<file path="config.mk">
export PLATFORM = ihp-sg13g2
export DESIGN_NAME = bcd_seq_conv
export DESIGN_NICKNAME = d
export VERILOG_FILES = /design/src/rtl/bcd_seq_conv.sv
export SDC_FILE = /design/constraint.sdc
export NUM_CORES = 1
export LEC_CHECK = 0
export BUFFER_PORTS_ARGS = -buffer_cell sg13g2_buf_4
export CORE_MARGIN = 18
export CORE_UTILIZATION = 60
export CTS_CLUSTER_DIAMETER = 80
export DETAILED_ROUTE_END_ITERATION = 10
export GPL_ROUTABILITY_DRIVEN = 1
export GPL_TIMING_DRIVEN = 0
export HOLD_SLACK_MARGIN = 0.03
export PLACE_DENSITY = 0.88
export SYNTH_ARGS = -nofsm -noshare
export SYNTH_HDL_FRONTEND = slang
export SYNTH_SLANG_ARGS = --single-unit
</file>
<file path="constraint.sdc">
create_clock -name clk -period 2.3 [get_ports clk]
set_input_delay 0 -clock clk [delete_from_list [all_inputs] [get_ports clk]]
set_output_delay 0 -clock clk [all_outputs]
set_load 0.05 [all_outputs]
</file>
<file path="src/rtl/bcd_seq_conv.sv">
// bcd_seq_conv: sequential double-dabble binary-to-BCD converter, one bit per clock with valid/ready handshakes.
// Define BCD_EARLY_DONE_EN to skip leading zero bits of the operand so latency tracks its bit length.
module bcd_seq_conv #(
   parameter int WIDTH = 8
) (
   input  logic             clk,
   input  logic             rst_n,
   input  logic             clr,
   input  logic             in_valid,
   output logic             in_ready,
   input  logic [WIDTH-1:0] bin,
   output logic             out_valid,
   input  logic             out_ready,
   output logic [19:0]      bcd,
   output logic             busy
);
   localparam int CW = $clog2(WIDTH + 1);
   typedef enum logic [1:0] {IDLE, SHIFT, DONE} state_t;
   state_t state, state_nx;
   logic [WIDTH-1:0] sh, sh_ld;
   logic [CW-1:0] cnt, cnt_ld;
   logic [19:0] adj;
   for (genvar g = 0; g < 5; g++) begin : g_adj
      assign adj[4*g +: 4] = bcd[4*g +: 4] >= 4'd5 ? bcd[4*g +: 4] + 4'd3 : bcd[4*g +: 4];
   end
`ifdef BCD_EARLY_DONE_EN
   // Left-align the operand so the first shift already moves its highest set bit.
   always_comb begin
      cnt_ld = CW'(1);
      for (int i = 0; i < WIDTH; i++)
         if (bin[i]) cnt_ld = CW'(i + 1);
      sh_ld = bin << (CW'(WIDTH) - cnt_ld);
   end
`else
   assign cnt_ld = CW'(WIDTH);
   assign sh_ld  = bin;
`endif
   always_comb begin
      state_nx = clr ? IDLE :
                 state == IDLE  ? (in_valid ? SHIFT : IDLE) :
                 state == SHIFT ? (cnt == CW'(1) ? DONE : SHIFT) :
                 (out_ready ? IDLE : DONE);
   end
   assign in_ready  = state == IDLE;
   assign out_valid = state == DONE;
   assign busy      = state == SHIFT;
   always_ff @(posedge clk or negedge rst_n) begin
      if (!rst_n) begin
         state <= IDLE;
         bcd   <= '0;
         sh    <= '0;
         cnt   <= '0;
      end else begin
         state <= state_nx;
         if (clr) begin
            bcd <= '0;
         end else if (state == IDLE && in_valid) begin
            sh  <= sh_ld;
            bcd <= '0;
            cnt <= cnt_ld;
         end else if (state == SHIFT) begin
            {bcd, sh} <= {adj, sh} << 1;
            cnt       <= cnt - 1'b1;
         end
      end
   end
endmodule

</file>
# Yosys cells after proc, flatten, opt, wreduce, memory -nomap -nowiden

Index checks and enable logic that the tools add are counted.

Multiplexer cells: 18
Reduce and logical (&&, ||, !) cells: 5
Bitwise logic cells: 1
$lt $le $gt $ge: 5
Equality and inequality tests: 3
$add $sub $neg: 6

Operator list:

| kind                                                | number |
|---|---|
| two-way mux 20 bit                                  | 3 |
| two-way mux 4 bit                                   | 6 |
| >= comparator 4 x 3 -> 1 bit, second input constant | 5 |
| adder 4 x 2 -> 4 bit, second input constant         | 4 |
| two-way mux 8 bit                                   | 2 |
| two-way mux 2 bit                                   | 5 |
| == test 4 x 1 -> 1 bit, second input constant       | 1 |
| subtractor 4 x 1 -> 4 bit, second input constant    | 1 |
| adder 3 x 2 -> 3 bit, second input constant         | 1 |
| two-way mux 3 bit                                   | 1 |
| nonzero test 3 bit                                  | 1 |
| == test 2 x 1 -> 1 bit, second input constant       | 1 |
| == test 2 bit, second input constant                | 1 |
| logical NOT 2 bit                                   | 1 |
| AND reduction 2 bit                                 | 1 |
| nonzero test 2 bit                                  | 1 |
| logical AND 1 bit                                   | 1 |
| two-way mux 1 bit                                   | 1 |
| inverter 1 bit                                      | 1 |

Output and inout bits: 23
Register bits after elaboration: 34
Input bits: 13
Logic and storage cells: 42

# Longest topological paths before layout

Gate-level depths: netlist (run 1).

Word-level depth: 5
Mapped depth: 6
Mapped depth without buffers: 4

# Least setup slack after synthesis (run 1)

OpenSTA, ideal clock, no wires.

Path kind: reg-to-reg
Start point: register state[1]
End point: register bcd[11]
Period minus slack after synthesis: 987 ps
Library setup time: 123 ps
Data arrival time: 864 ps
Data required time: 2177 ps
Cell stages (with the launch flop): 5
Path slack: 1313 ps
Path through: dfrbpq_1 nor2_2 a21oi_2 a21oi_1 o21ai_1

Word-level cells in the longest chain between the ends: 4
Elaborated cells on any way between the ends: 6

Ends and longest elaborated chain:

| what                   | line | text |
|---|---|---|
| from (decl)            | 19   | `state_t state, state_nx;` |
| from (signal assigned) | 54   | `state <= state_nx;` |
| logical NOT 2 bit *    | --   |  |
| named net in_ready     | 10   | `output logic in_ready,` |
| logical AND 1 bit *    | 57   | `end else if (state == IDLE && in_valid) begin` |
| two-way mux 20 bit     | 57   |  |
| two-way mux 20 bit     | 55   | `if (clr) begin` |
| to (signal assigned)   | 62   | `{bcd, sh} <= {adj, sh} << 1;` |
| to (decl)              | 14   | `output logic [19:0] bcd,` |

The timed path passes the listed nets; every way through them passes the cells marked *.
A chain may end at the register's enable or synchronous reset.

# Final worst setup path (run 1)

Start point: register state[1]
End point: register state[1]

Word-level cells in the longest chain between the ends: 4
Elaborated cells on any way between the ends: 5

Ends and longest elaborated chain:

| what                   | line | text |
|---|---|---|
| == test 2 x 1 -> 1 bit | 41   | `state == SHIFT ? (cnt == CW'(1) ? DONE : SHIFT) :` |
| two-way mux 2 bit      | 41   |  |
| two-way mux 2 bit *    | 40   | `state == IDLE ? (in_valid ? SHIFT : IDLE) :` |
| two-way mux 2 bit *    | 39   | `state_nx = clr ? IDLE :` |
| named net state_nx[1]  | 19   |  |

Marked as above.

==> key figures, run 1 <==
Logic synthesis
  – Synth Warn #: 1
  – Post-synth top area share: about half
  – Syn_area_per_cell: 15.8 µm²
  – Synth area leaders: dfrbpq_1 (51%), o21ai_1 (9.1%), a21oi_1 (5.3%)
  – Register bit total from synthesis: 34
  – Netlist cell types: 24
  – Seq/Total Area, Yosys: 50.8%
  – Cell accounting for the most synthesized area: dfrbpq_1
  – Post-Synthesis Cell Area: roughly 3300 µm²
  – Gate count after technology mapping: 207
  – Post-synth net total: between 200 and 250

Min path
  – Hold endpoint: sh[6]
  – Hold Path Stages: 4
  – Hold Crit Start: bin[6]
  – Hold crit path type: in2reg

Timing
  – Slew HR: between 80% and 90%
  – Fmax: ~0.7 GHz
  – Final Critical Period: around 1.4 ns
  – RSZ-0062 raised after global routing: no
  – Final worst-path cycle share: about three fifths
  – Slew Limit Fails: 0
  – Worst slew pin tran: between 0.2 and 0.3 ns
  – Max-fanout violation count: 0
  – Clock skew after layout: approximately 0.006 ns
  – Endpoints failing hold: 0
  – Worst Setup Slack, final: approximately 0.90 ns
  – Setup_tns: 0 ns
  – # setup viols final: 0

Layout
  – Antenna Cells: 0
  – Fill count: 229
  – Layout cell share with drive strength beyond 1: 19.3%
  – Area Growth Syn to Fin: 24.8%
  – Final #Nets: roughly 280

Critical path
  – Critical path startpoint category: flop
  – Worst r2r path cells: 6
  – CP max FO: 8
  – R2r endpoint: state[1]
  – Critical Path RT: between 2 and 2.5 ns
  – Reg2Reg Launch Point: state[1]
  – CP Class: reg2reg
  – Crit. End Element: flop
  – Reg2Reg Setup Slack: ~0.9 ns
  – CP Data Arrival Time: 1.51 ns

Power
  – P per Cell Area: about 360 nW/µm²
  – Maximum VDD drop: between 0.004 and 0.005 V
  – Lkg Pwr: between 0.1 and 0.15 µW

Outcome
  – Run status: completed

Floorplanning
  – Die Ht: 110 µm
  – # rows: 19
  – Die ar.: between 10000 and 15000 µm²
  – I/O Pins: 36
  – Chip width: around 110 µm
  – N_taps: 0
  – Initial Utilization: 62.2%
  – Core footprint: roughly 5300 µm²

Global route
  – Initial antenna violation count: 0
  – Global route total overflow: 0
  – Global-route wire length before repair: about 11000 µm
  – Vias in the first global route: approximately 1700
  – Largest net degree at the start of global routing: 9
  – GRT Util Overall: around 7.8%

Detailed routing
  – Drt first pass iters: 4
  – Vias after detailed routing: 1687
  – Routed Antenna Nets: 0
  – Initial DRC count: about 100
  – Routed length per placed instance: approximately 23 µm
  – # DRC: 0
  – Via density per instance: 6.16
  – Drt total wl: approximately 6400 µm

Clock tree
  – Bufs on Longest Clock Path: 2
  – Total CTS buffers: 9
  – CTS H-Tree Depth: 3
  – Post-CTS Setup Bufs: 0
  – Root buffer cell: buf_4
  – CTS tree: done
  – Reg clk slew, reported paths: around 0.040 ns
  – CTS Sinks: 34
  – Clk Latency, worst-skew pair: about 0.22 ns

Job
  – MaxCap Viol Count: 0

Placement
  – GPL Wtd Cong: around 0.50
  – Detailed Place HPWL: 4710 µm
  – Place WS: approximately 1.1 ns
  – PortBufs: 34
## stage by stage
step / hold WS [ns] / util, % / cells / power (µW) / area [µm²]
2_1_floorplan: 0.0970 / - / 207 / 1100 / 3280
3_3_place_gp: 0.135 / 71.6 / 241 / 1180 / 3770
3_5_place_dp: 0.137 / 73.6 / 256 / 1200 / 3880
4_1_cts: 0.0519 / 77.6 / 274 / 1500 / 4100
5_1_grt: 0.0747 / 77.6 / 274 / 1550 / 4100
6_report: 0.0595 / 77.6 / 274 / 1490 / 4100
## logic make-up (layout without fill, tap and decap cells)
logic type,after synthesis,in the layout,share of synthesized area [%]
buffers and inverters,17,84,4.09
XOR/XNOR,5,5,2.21
flip-flops,34,34,50.8
AND/OR/NAND/NOR,73,73,19.0
AO/OA/AOI/OAI,78,78,23.9
## critical path: stages, from the launching register on
cell           delay (ns)
dfrbpq_1             0.25
nor2b_1              0.16
buf_1                0.15
buf_1                0.20
a22oi_1              0.10
nor2_1               0.07
dlygate4sd3_1        0.37
## state kept, by name, indices dropped and copies added (netlist names)
register	flops
bcd	20
sh	8
cnt	4
state	2
## synthesized netlist by cell type
master    count
a21o_1       12
a21oi_1      19
a21oi_2       2
a22oi_1      12
and2_1        8
buf_1         3
buf_4         2
buf_8         1
dfrbpq_1     34
inv_1        11
nand2_1       9
nand2_2       3
nand2b_1      6
nand3_1       9
nand3b_1      1
nor2_1       22
nor2_2        2
nor2b_1       7
nor3_1        1
nor4_1        3
o21ai_1      33
or2_1         2
xnor2_1       4
xor2_1        1
## cell usage in the layout (no fill, tap or decap)
master / count
buf_4: 45
dfrbpq_1: 34
o21ai_1: 33
nor2_1: 22
a21oi_1: 19
buf_1: 18
inv_1: 17
a22oi_1: 12
a21o_1: 12
nand2_1: 9
nand3_1: 9
and2_1: 8
nor2b_1: 7
nand2b_1: 6
xnor2_1: 4
nor4_1: 3
nand2_2: 3
dlygate4sd3_1: 3
nor2_2: 2
or2_1: 2
a21oi_2: 2
buf_8: 1
nand3b_1: 1
nor3_1: 1
xor2_1: 1
## repair_timing
| action | CTS | global route |
|---|---|---|
| resized for setup | 0 | 0 |
| hold buffers | 3 | 0 |
| hold endpoints to repair | 5 | 0 |
## layer usage
| metal | routed length (µm) | vias up | part of all wire, % | GRT usage, % |
|---|---|---|---|---|
| Metal5 | 24 | - | 0.38 | 0 |
| Metal2 | 3310 | 740 | 52 | 20.9 |
| Metal4 | 312 | 2 | 4.9 | 0.241 |
| Metal3 | 2720 | 62 | 43 | 11.5 |
| Metal1 | - | 883 | - | - |
## report_power, final
group          switching [µW]  internal [µW]
clock network             148            151
logic                     144           99.0
registers                45.2            906
## final cells by class
class	count	area (µm²)	share of cell area, %
buffer	6	74.4	1.82
multi-input combinational	156	1480	36.2
sequential	34	1670	40.7
clock buffer	9	131	3.19
clock inverter	6	32.7	0.798
timing repair buffer	52	651	15.9
inverter	11	59.9	1.46
## worst max path at each step
stage,start,to,slack [ns],depth (start not counted)
after floorplan,state[1],bcd[11],1.31,4
after global placement,state[1],sh[5],1.27,4
after detailed placement,state[1],sh[6],1.05,8
after CTS,state[1],state[1],0.90,6
after global routing,state[1],state[1],0.75,6
final,state[1],state[1],0.90,6
No activity file was read; power rests on OpenSTA's default activity.
==> inputs of run 2 (changes only) <==
--- a/config.mk
+++ b/config.mk
@@ -7,13 +7,13 @@
 export LEC_CHECK = 0
 export BUFFER_PORTS_ARGS = -buffer_cell sg13g2_buf_4
 export CORE_MARGIN = 18
-export CORE_UTILIZATION = 60
+export CORE_UTILIZATION = 56
 export CTS_CLUSTER_DIAMETER = 80
 export DETAILED_ROUTE_END_ITERATION = 10
 export GPL_ROUTABILITY_DRIVEN = 1
 export GPL_TIMING_DRIVEN = 0
 export HOLD_SLACK_MARGIN = 0.03
-export PLACE_DENSITY = 0.88
+export PLACE_DENSITY = 0.83
 export SYNTH_ARGS = -nofsm -noshare
 export SYNTH_HDL_FRONTEND = slang
 export SYNTH_SLANG_ARGS = --single-unit
==> constraint.sdc (replaced) <==
create_clock -name clk -period 1.3 [get_ports clk]
set_input_delay 0 -clock clk [delete_from_list [all_inputs] [get_ports clk]]
set_output_delay 0 -clock clk [all_outputs]
set_load 0.05 [all_outputs]
==> key figures, run 2 (synthesis gave the netlist of run 1 again) <==
Critical path
  – Reg2Reg Setup Slack: 0.14 ns (was 0.90 ns)
  – Cells along the critical path: dlygate4sd3_1 -> buf_8 -> nor2_2 -> buf_2 -> nand2_2 -> buf_2 -> buf_4 -> buf_1 -> o21ai_1 (was nor2b_1 -> buf_1 -> buf_1 -> a22oi_1 -> nor2_1 -> dlygate4sd3_1)
  – CP max FO: 8 (unchanged)
  – Crit. End Element: flop (unchanged)
  – CP Data Arrival Time: 1.26 ns (was 1.51 ns)
  – Critical Path RT: 1.39 ns (was 2.41 ns)
  – Most used cell, CP: buf_2 (was buf_1)
  – Crit-path slowest cell: dlygate4sd3_1 (unchanged)
  – Critical path startpoint category: primary input (was flop)
  – CP Class: in2reg (was reg2reg)
  – Reg2Reg Launch Point: state[1] (unchanged)
  – Worst r2r path cells: 8 (was 6)
  – Largest stage delay, worst path: 0.38 ns (was 0.37 ns)
  – R2r endpoint: sh[6] (was state[1])

Timing
  – Fmax: roughly 0.86 GHz
  – Setup_tns: 0 ns (unchanged)
  – Max-fanout violation count: 0 (unchanged)
  – Slew Limit Fails: 0 (unchanged)
  – Worst slew pin tran: 0.239 ns (was 0.261 ns)
  – Final worst-path cycle share: between 80% and 90%
  – Endpoints failing hold: 0 (unchanged)
  – Final hold slack: 0.0585 ns (was 0.0595 ns)
  – Worst Setup Slack, final: 0.135 ns (was 0.896 ns)
  – Final Critical Period: approximately 1.2 ns
  – # setup viols final: 0 (unchanged)
  – Slew HR: 90.5% (was 89.6%)
  – RSZ-0062 raised after global routing: no (unchanged)
  – Clock skew after layout: 0.00207 ns (was 0.00604 ns)

Layout
  – Final #Nets: 283 (unchanged)
  – Largest Register: bcd (unchanged)
  – Fill count: 284 (was 229)
  – Layout cell share with drive strength beyond 1: 20.8% (was 19.3%)
  – Largest register FFs: 20 (unchanged)
  – Largest registers: bcd (20), sh (8), cnt (4) (unchanged)
  – Area Growth Syn to Fin: 25.1% (was 24.8%)
  – Cell Count, Final, Fillers Out: 274 (unchanged)
  – Antenna Cells: 0 (unchanged)
  – Final Core Density: 71.6% (was 77.6%)
  – Most frequent cells in the layout: buf_4 (45), o21ai_1 (33), dfrbpq_1 (33) (was buf_4 (45), dfrbpq_1 (34), o21ai_1 (33))
  – Most common cell after layout, fill and taps aside: buf_4 (unchanged)

Floorplanning
  – N_taps: 0 (unchanged)
  – Die Ht: 113 µm (was 110 µm)
  – # rows: 20 (was 19)
  – Die ar.: 12700 µm² (was 12100 µm²)
  – Core footprint: 5730 µm² (was 5270 µm²)
  – I/O Pins: 36 (unchanged)
  – Chip width: 113 µm (was 110 µm)
  – Initial Utilization: 57.2% (was 62.2%)

Placement
  – PortBufs: 34 (unchanged)
  – GPL Wtd Cong: 0.472 (was 0.497)
  – Cells after DPL: 256 (unchanged)
  – Place WS: -0.00593 ns (was 1.05 ns)
  – Detailed Place HPWL: 4870 µm (was 4710 µm)

Power
  – Clk pwr share: 19.8% (was 20.1%)
  – Sw power: 593 µW (was 337 µW)
  – Seq pwr share: 63.8% (was 63.7%)
  – Maximum VDD drop: 0.00977 V (was 0.00466 V)
  – P per Cell Area: 644 nW/µm² (was 365 nW/µm²)
  – Power Internal: 2050 µW (was 1160 µW)
  – Lkg Pwr: 0.126 µW (was 0.101 µW)
  – Switch share: 22.5% (was 22.6%)
  – Part of the power in combinational logic: 16.4% (was 16.3%)

Clock tree
  – Clk Latency, worst-skew pair: 0.22 ns (about the same)
  – CTS tree: done (unchanged)
  – Post-CTS Setup Bufs: 0 (unchanged)
  – Bufs on Longest Clock Path: 2 (unchanged)
  – Total CTS buffers: 9 (unchanged)
  – Root buffer cell: buf_4 (unchanged)
  – Reg clk slew, reported paths: 0.04 ns (about the same)
  – CTS H-Tree Depth: 3 (unchanged)
  – CTS Sinks: 34 (unchanged)

Detailed routing
  – Via density per instance: 6.18 (was 6.16)
  – # DRC: 0 (unchanged)
  – Drt first pass iters: 4 (unchanged)
  – Vias after detailed routing: 1693 (was 1687)
  – Routed Antenna Nets: 0 (unchanged)
  – Routed length per placed instance: 23.9 µm (was 23.3 µm)
  – Drt total wl: 6540 µm (was 6370 µm)
  – Initial DRC count: 120 (was 101)

Job
  – MaxCap Viol Count: 0 (unchanged)

Global route
  – Initial antenna violation count: 0 (unchanged)
  – Vias in the first global route: 1708 (was 1713)
  – Global-route wire length before repair: 10800 µm (was 10600 µm)
  – GRT Util Overall: 7.77% (was 7.83%)
  – Global route total overflow: 0 (unchanged)
  – Largest net degree at the start of global routing: 9 (unchanged)

Min path
  – Hold endpoint: sh[5] (was sh[6])
  – Hold crit path type: in2reg (unchanged)
  – Hold Crit Start: bin[5] (was bin[6])
  – Hold Path Stages: 4 (unchanged)

Outcome
  – Run status: completed (unchanged)
-- run 2: cell types whose count changed in the layout (fill, tap and decap cells not counted) --
cell,delta
dfrbpq_1,-1
buf_2,+3
dfrbpq_2,+1
buf_1,-3
-- run 2: critical path, delay by kind of cell --
kind / cells / cell delay [ns]
buf+inv: 6 / 0.99
simple gates: 2 / 0.15
compound gates: 1 / 0.12
-- run 2: repair_timing --
item,CTS,global route
gates resized for setup,1,3
hold buffers,3,0
setup endpoints to repair,3,15
hold endpoints to repair,5,0
-- run 2: routing by layer --
| metal | track usage (%) | wire length [µm] | up-vias |
|---|---|---|---|
| Metal1 | - | - | 886 |
| Metal2 | 20.5 | 3470 | 774 |
| Metal3 | 11.7 | 2910 | 33 |
| Metal4 | 0 | 160 | 0 |
| Metal5 | 0 | 0 | - |
-- run 2: layout make-up --
class	instances	area [µm²]	share of cell area, %
Buffer	6	74.4	1.81
Clock buffer	9	131	3.18
Clock inverter	6	32.7	0.796
Inverter	11	59.9	1.46
Multi-Input combinational cell	156	1480	36.1
Sequential cell	34	1670	40.6
Timing Repair Buffer	52	657	16.0
-- run 2: how the worst max path moves through the flow --
stage                     endpoint     start  slack, ns  cells after the start
after CTS                    sh[6]  state[1]       0.04                      8
after global placement       sh[4]  state[1]       0.25                      4
after global routing         sh[6]  state[1]       0.03                      8
after floorplan            bcd[11]  state[1]       0.31                      4
after detailed placement     sh[4]  state[1]     -0.006                      8
final                        sh[6]       clr       0.14                      9
-- run 2: power by group through the flow --
stage                     logic, µW  clock network, µW  registers, µW
after floorplan                 243                  0           1710
after global placement          391                  0           1700
after detailed placement        422                  0           1700
after CTS                       431                540           1680
after global routing            479                590           1700
final                           433                522           1690
-- run 2: stage by stage --
step	total power [µW]	area (µm²)
global placement	2090	3770
global route	2770	4100
detailed placement	2120	3880
CTS	2650	4100
finish	2640	4100
floorplan	1950	3280
==> inputs of run 3 (changes only) <==
--- a/config.mk
+++ b/config.mk
@@ -7,13 +7,13 @@
 export LEC_CHECK = 0
 export BUFFER_PORTS_ARGS = -buffer_cell sg13g2_buf_4
 export CORE_MARGIN = 18
-export CORE_UTILIZATION = 56
+export CORE_UTILIZATION = 50
 export CTS_CLUSTER_DIAMETER = 80
 export DETAILED_ROUTE_END_ITERATION = 10
 export GPL_ROUTABILITY_DRIVEN = 1
 export GPL_TIMING_DRIVEN = 0
 export HOLD_SLACK_MARGIN = 0.03
-export PLACE_DENSITY = 0.83
+export PLACE_DENSITY = 0.78
 export SYNTH_ARGS = -nofsm -noshare
 export SYNTH_HDL_FRONTEND = slang
 export SYNTH_SLANG_ARGS = --single-unit
==> constraint.sdc (replaced) <==
create_clock -name clk -period 0.95 [get_ports clk]
set_input_delay 0 -clock clk [delete_from_list [all_inputs] [get_ports clk]]
set_output_delay 0 -clock clk [all_outputs]
set_load 0.05 [all_outputs]
==> key figures, run 3 (synthesis gave the netlist of run 1 again) <==
Outcome
  – Run status: completed (unchanged)

Critical path
  – Worst r2r path cells: 5 (was 8)
  – CP max FO: 5 (was 8)
  – Critical path startpoint category: flop (was primary input)
  – Buf/Inv on CP: 1 (was 6)
  – Cells along the critical path: or2_1 -> buf_1 -> a21o_2 -> o21ai_1 -> a21o_1 (was dlygate4sd3_1 -> buf_8 -> nor2_2 -> buf_2 -> nand2_2 -> buf_2 -> buf_4 -> buf_1 -> o21ai_1)
  – Critical Path RT: 1.06 ns (was 1.39 ns)
  – Largest stage delay, worst path: 0.20 ns (was 0.38 ns)
  – R2r endpoint: bcd[1] (was sh[6])
  – Crit-path slowest cell: dfrbpq_2 (was dlygate4sd3_1)
  – Crit. End Element: flop (unchanged)
  – CP Class: reg2reg (was in2reg)
  – Crit. path cell count: 5 (was 9)
  – Reg2Reg Launch Point: state[0] (was state[1])
  – CP delay by family, top: compound AO/OA/AOI/OAI gates (was buffers and inverters)
  – CP Data Arrival Time: 1.04 ns (was 1.26 ns)
  – Reg2Reg Setup Slack: 0.02 ns (was 0.14 ns)
  – Worst Setup SP: state[0] (was clr)

Timing
  – Slew HR: 90.8% (was 90.5%)
  – # setup viols final: 0 (unchanged)
  – Worst slew pin tran: 0.229 ns (was 0.239 ns)
  – Final Critical Period: slightly above 0.9 ns
  – Endpoints failing hold: 0 (unchanged)
  – Clock skew after layout: 0.00372 ns (was 0.00207 ns)
  – Max-fanout violation count: 0 (unchanged)
  – RSZ-0062 raised after global routing: yes (was no)
  – Final worst-path cycle share: 97.9%
  – Fmax: 1.08 GHz
  – Slew Limit Fails: 0 (unchanged)

Layout
  – Layout cell share with drive strength beyond 1: 25.3% (was 20.8%)
  – Final #Nets: 301 (was 283)
  – Most frequent cells in the layout: buf_4 (44), o21ai_1 (33), dfrbpq_1 (32) (was buf_4 (45), o21ai_1 (33), dfrbpq_1 (33))
  – Largest registers: bcd (20), sh (8), cnt (4) (unchanged)
  – Most common cell after layout, fill and taps aside: buf_4 (unchanged)
  – Final Core Density: 69.8% (was 71.6%)
  – Design Area, Final: 4470 µm² (was 4100 µm²)
  – Antenna Cells: 0 (unchanged)
  – Largest register FFs: 20 (unchanged)
  – Largest Register: bcd (unchanged)
  – Cell Count, Final, Fillers Out: 293 (was 274)
  – Area Growth Syn to Fin: 36.2% (was 25.1%)

Power
  – Maximum VDD drop: 0.00875 V (was 0.00977 V)
  – Total Power: 3780 µW (was 2640 µW)
  – P per Cell Area: 846 nW/µm² (was 644 nW/µm²)
  – Lkg Pwr: 0.156 µW (was 0.126 µW)

Clock tree
  – Root buffer cell: buf_4 (unchanged)
  – CTS Sinks: 34 (unchanged)
  – Total CTS buffers: 9 (unchanged)
  – Reg clk slew, reported paths: 0.04 ns (about the same)
  – CTS tree: done (unchanged)
  – CTS H-Tree Depth: 3 (unchanged)
  – Bufs on Longest Clock Path: 2 (unchanged)
  – Clk Latency, worst-skew pair: 0.22 ns (about the same)

Global route
  – Global route total overflow: 0 (unchanged)
  – GRT busiest layer: Metal2 (unchanged)
  – Largest net degree at the start of global routing: 9 (unchanged)
  – Vias in the first global route: 1729 (was 1708)
  – GRT Util Overall: 7.24% (was 7.77%)
  – Metal3 Use GR: 10.9% (was 11.7%)
  – Metal4 usage: 0.174% (was 0%)
  – Initial antenna violation count: 0 (unchanged)
  – Metal2 global-route usage: 19.1% (was 20.5%)
  – Global-route wire length before repair: 10900 µm (was 10800 µm)

Detailed routing
  – Initial DRC count: 121 (was 120)
  – Vias after detailed routing: 1782 (was 1693)
  – # DRC: 0 (unchanged)
  – Routed Antenna Nets: 0 (unchanged)
  – Via density per instance: 6.08 (was 6.18)
  – Routed length per placed instance: 24.8 µm (was 23.9 µm)
  – Drt total wl: 7270 µm (was 6540 µm)
  – Drt first pass iters: 4 (unchanged)

Floorplanning
  – Initial Utilization: 51.2% (was 57.2%)
  – Die Ht: 117 µm (was 113 µm)
  – I/O Pins: 36 (unchanged)
  – Chip width: 117 µm (was 113 µm)
  – N_taps: 0 (unchanged)
  – Die ar.: 13700 µm² (was 12700 µm²)
  – Core footprint: 6400 µm² (was 5730 µm²)
  – # rows: 21 (was 20)

Min path
  – Hold Crit Start: bin[1] (was bin[5])
  – Hold endpoint: sh[1] (was sh[5])
  – Hold crit path type: in2reg (unchanged)
  – Hold Path Stages: 4 (unchanged)

Job
  – MaxCap Viol Count: 0 (unchanged)

Placement
  – Detailed Place HPWL: 4830 µm (was 4870 µm)
  – Cells after DPL: 256 (unchanged)
  – GPL Wtd Cong: 0.476 (was 0.472)
  – PortBufs: 34 (unchanged)
  – DP Area: 3880 µm² (about the same)
run 3: cell types whose count changed in the layout (fill, tap and decap cells not counted), moves of 2 or more:
cell / before / now
buf_1: 15 / 25
buf_8: 1 / 11
a21oi_1: 19 / 17
a21oi_2: 2 / 4
run 3: layout make-up:
cell class,instances,area [µm²]
buffer,5,87.1
sequential,34,1670
timing repair buffer,71,967
multi-input combinational,156,1510
inverter,11,59.9
clock buffer,10,138
clock inverter,6,32.7
fill,298,1930
run 3: per-stage QoR:
step	hold slack, ns	setup slack [ns]	TNS (ns)
after CTS	0.0353	0.00136	0
after global placement	0.132	-0.0415	-0.234
after detailed placement	0.133	-0.299	-5.08
final	0.0576	0.0203	0
after floorplan	0.0970	-0.00818	-0.0327
after global routing	0.0508	-0.0311	-0.299
run 3: worst max path at each step:
stage,slack [ns],to
after detailed placement,-0.30,sh[2]
after CTS,0.001,bcd[3]
final,0.02,bcd[1]
after floorplan,-0.008,bcd[11]
after global routing,-0.03,sh[0]
after global placement,-0.04,sh[4]
run 3: routing by layer:
layer   share of wire (%)  routed length [µm]
Metal2                 52                3750
Metal3                 43                3110
Metal4                5.6                 405
Metal5                  0                   0
run 3: timing repair:
item,in CTS,in global routing
hold endpoints to repair,3,0
endpoints found under the setup margin,35,25
resized for setup,24,17
hold buffers,3,0
pin swaps,3,12
setup buffers,5,14
run 3: power breakdown:
group | internal (µW) | switching, µW
clock | 378 | 363
combinational | 349 | 380
sequential | 2190 | 113
total | 2920 | 856
run 3: worst min-delay path, cell delays in order:
cell	delay, ns
buf_4	0.05
and2_1	0.07
a22oi_1	0.07
o21ai_1	0.06
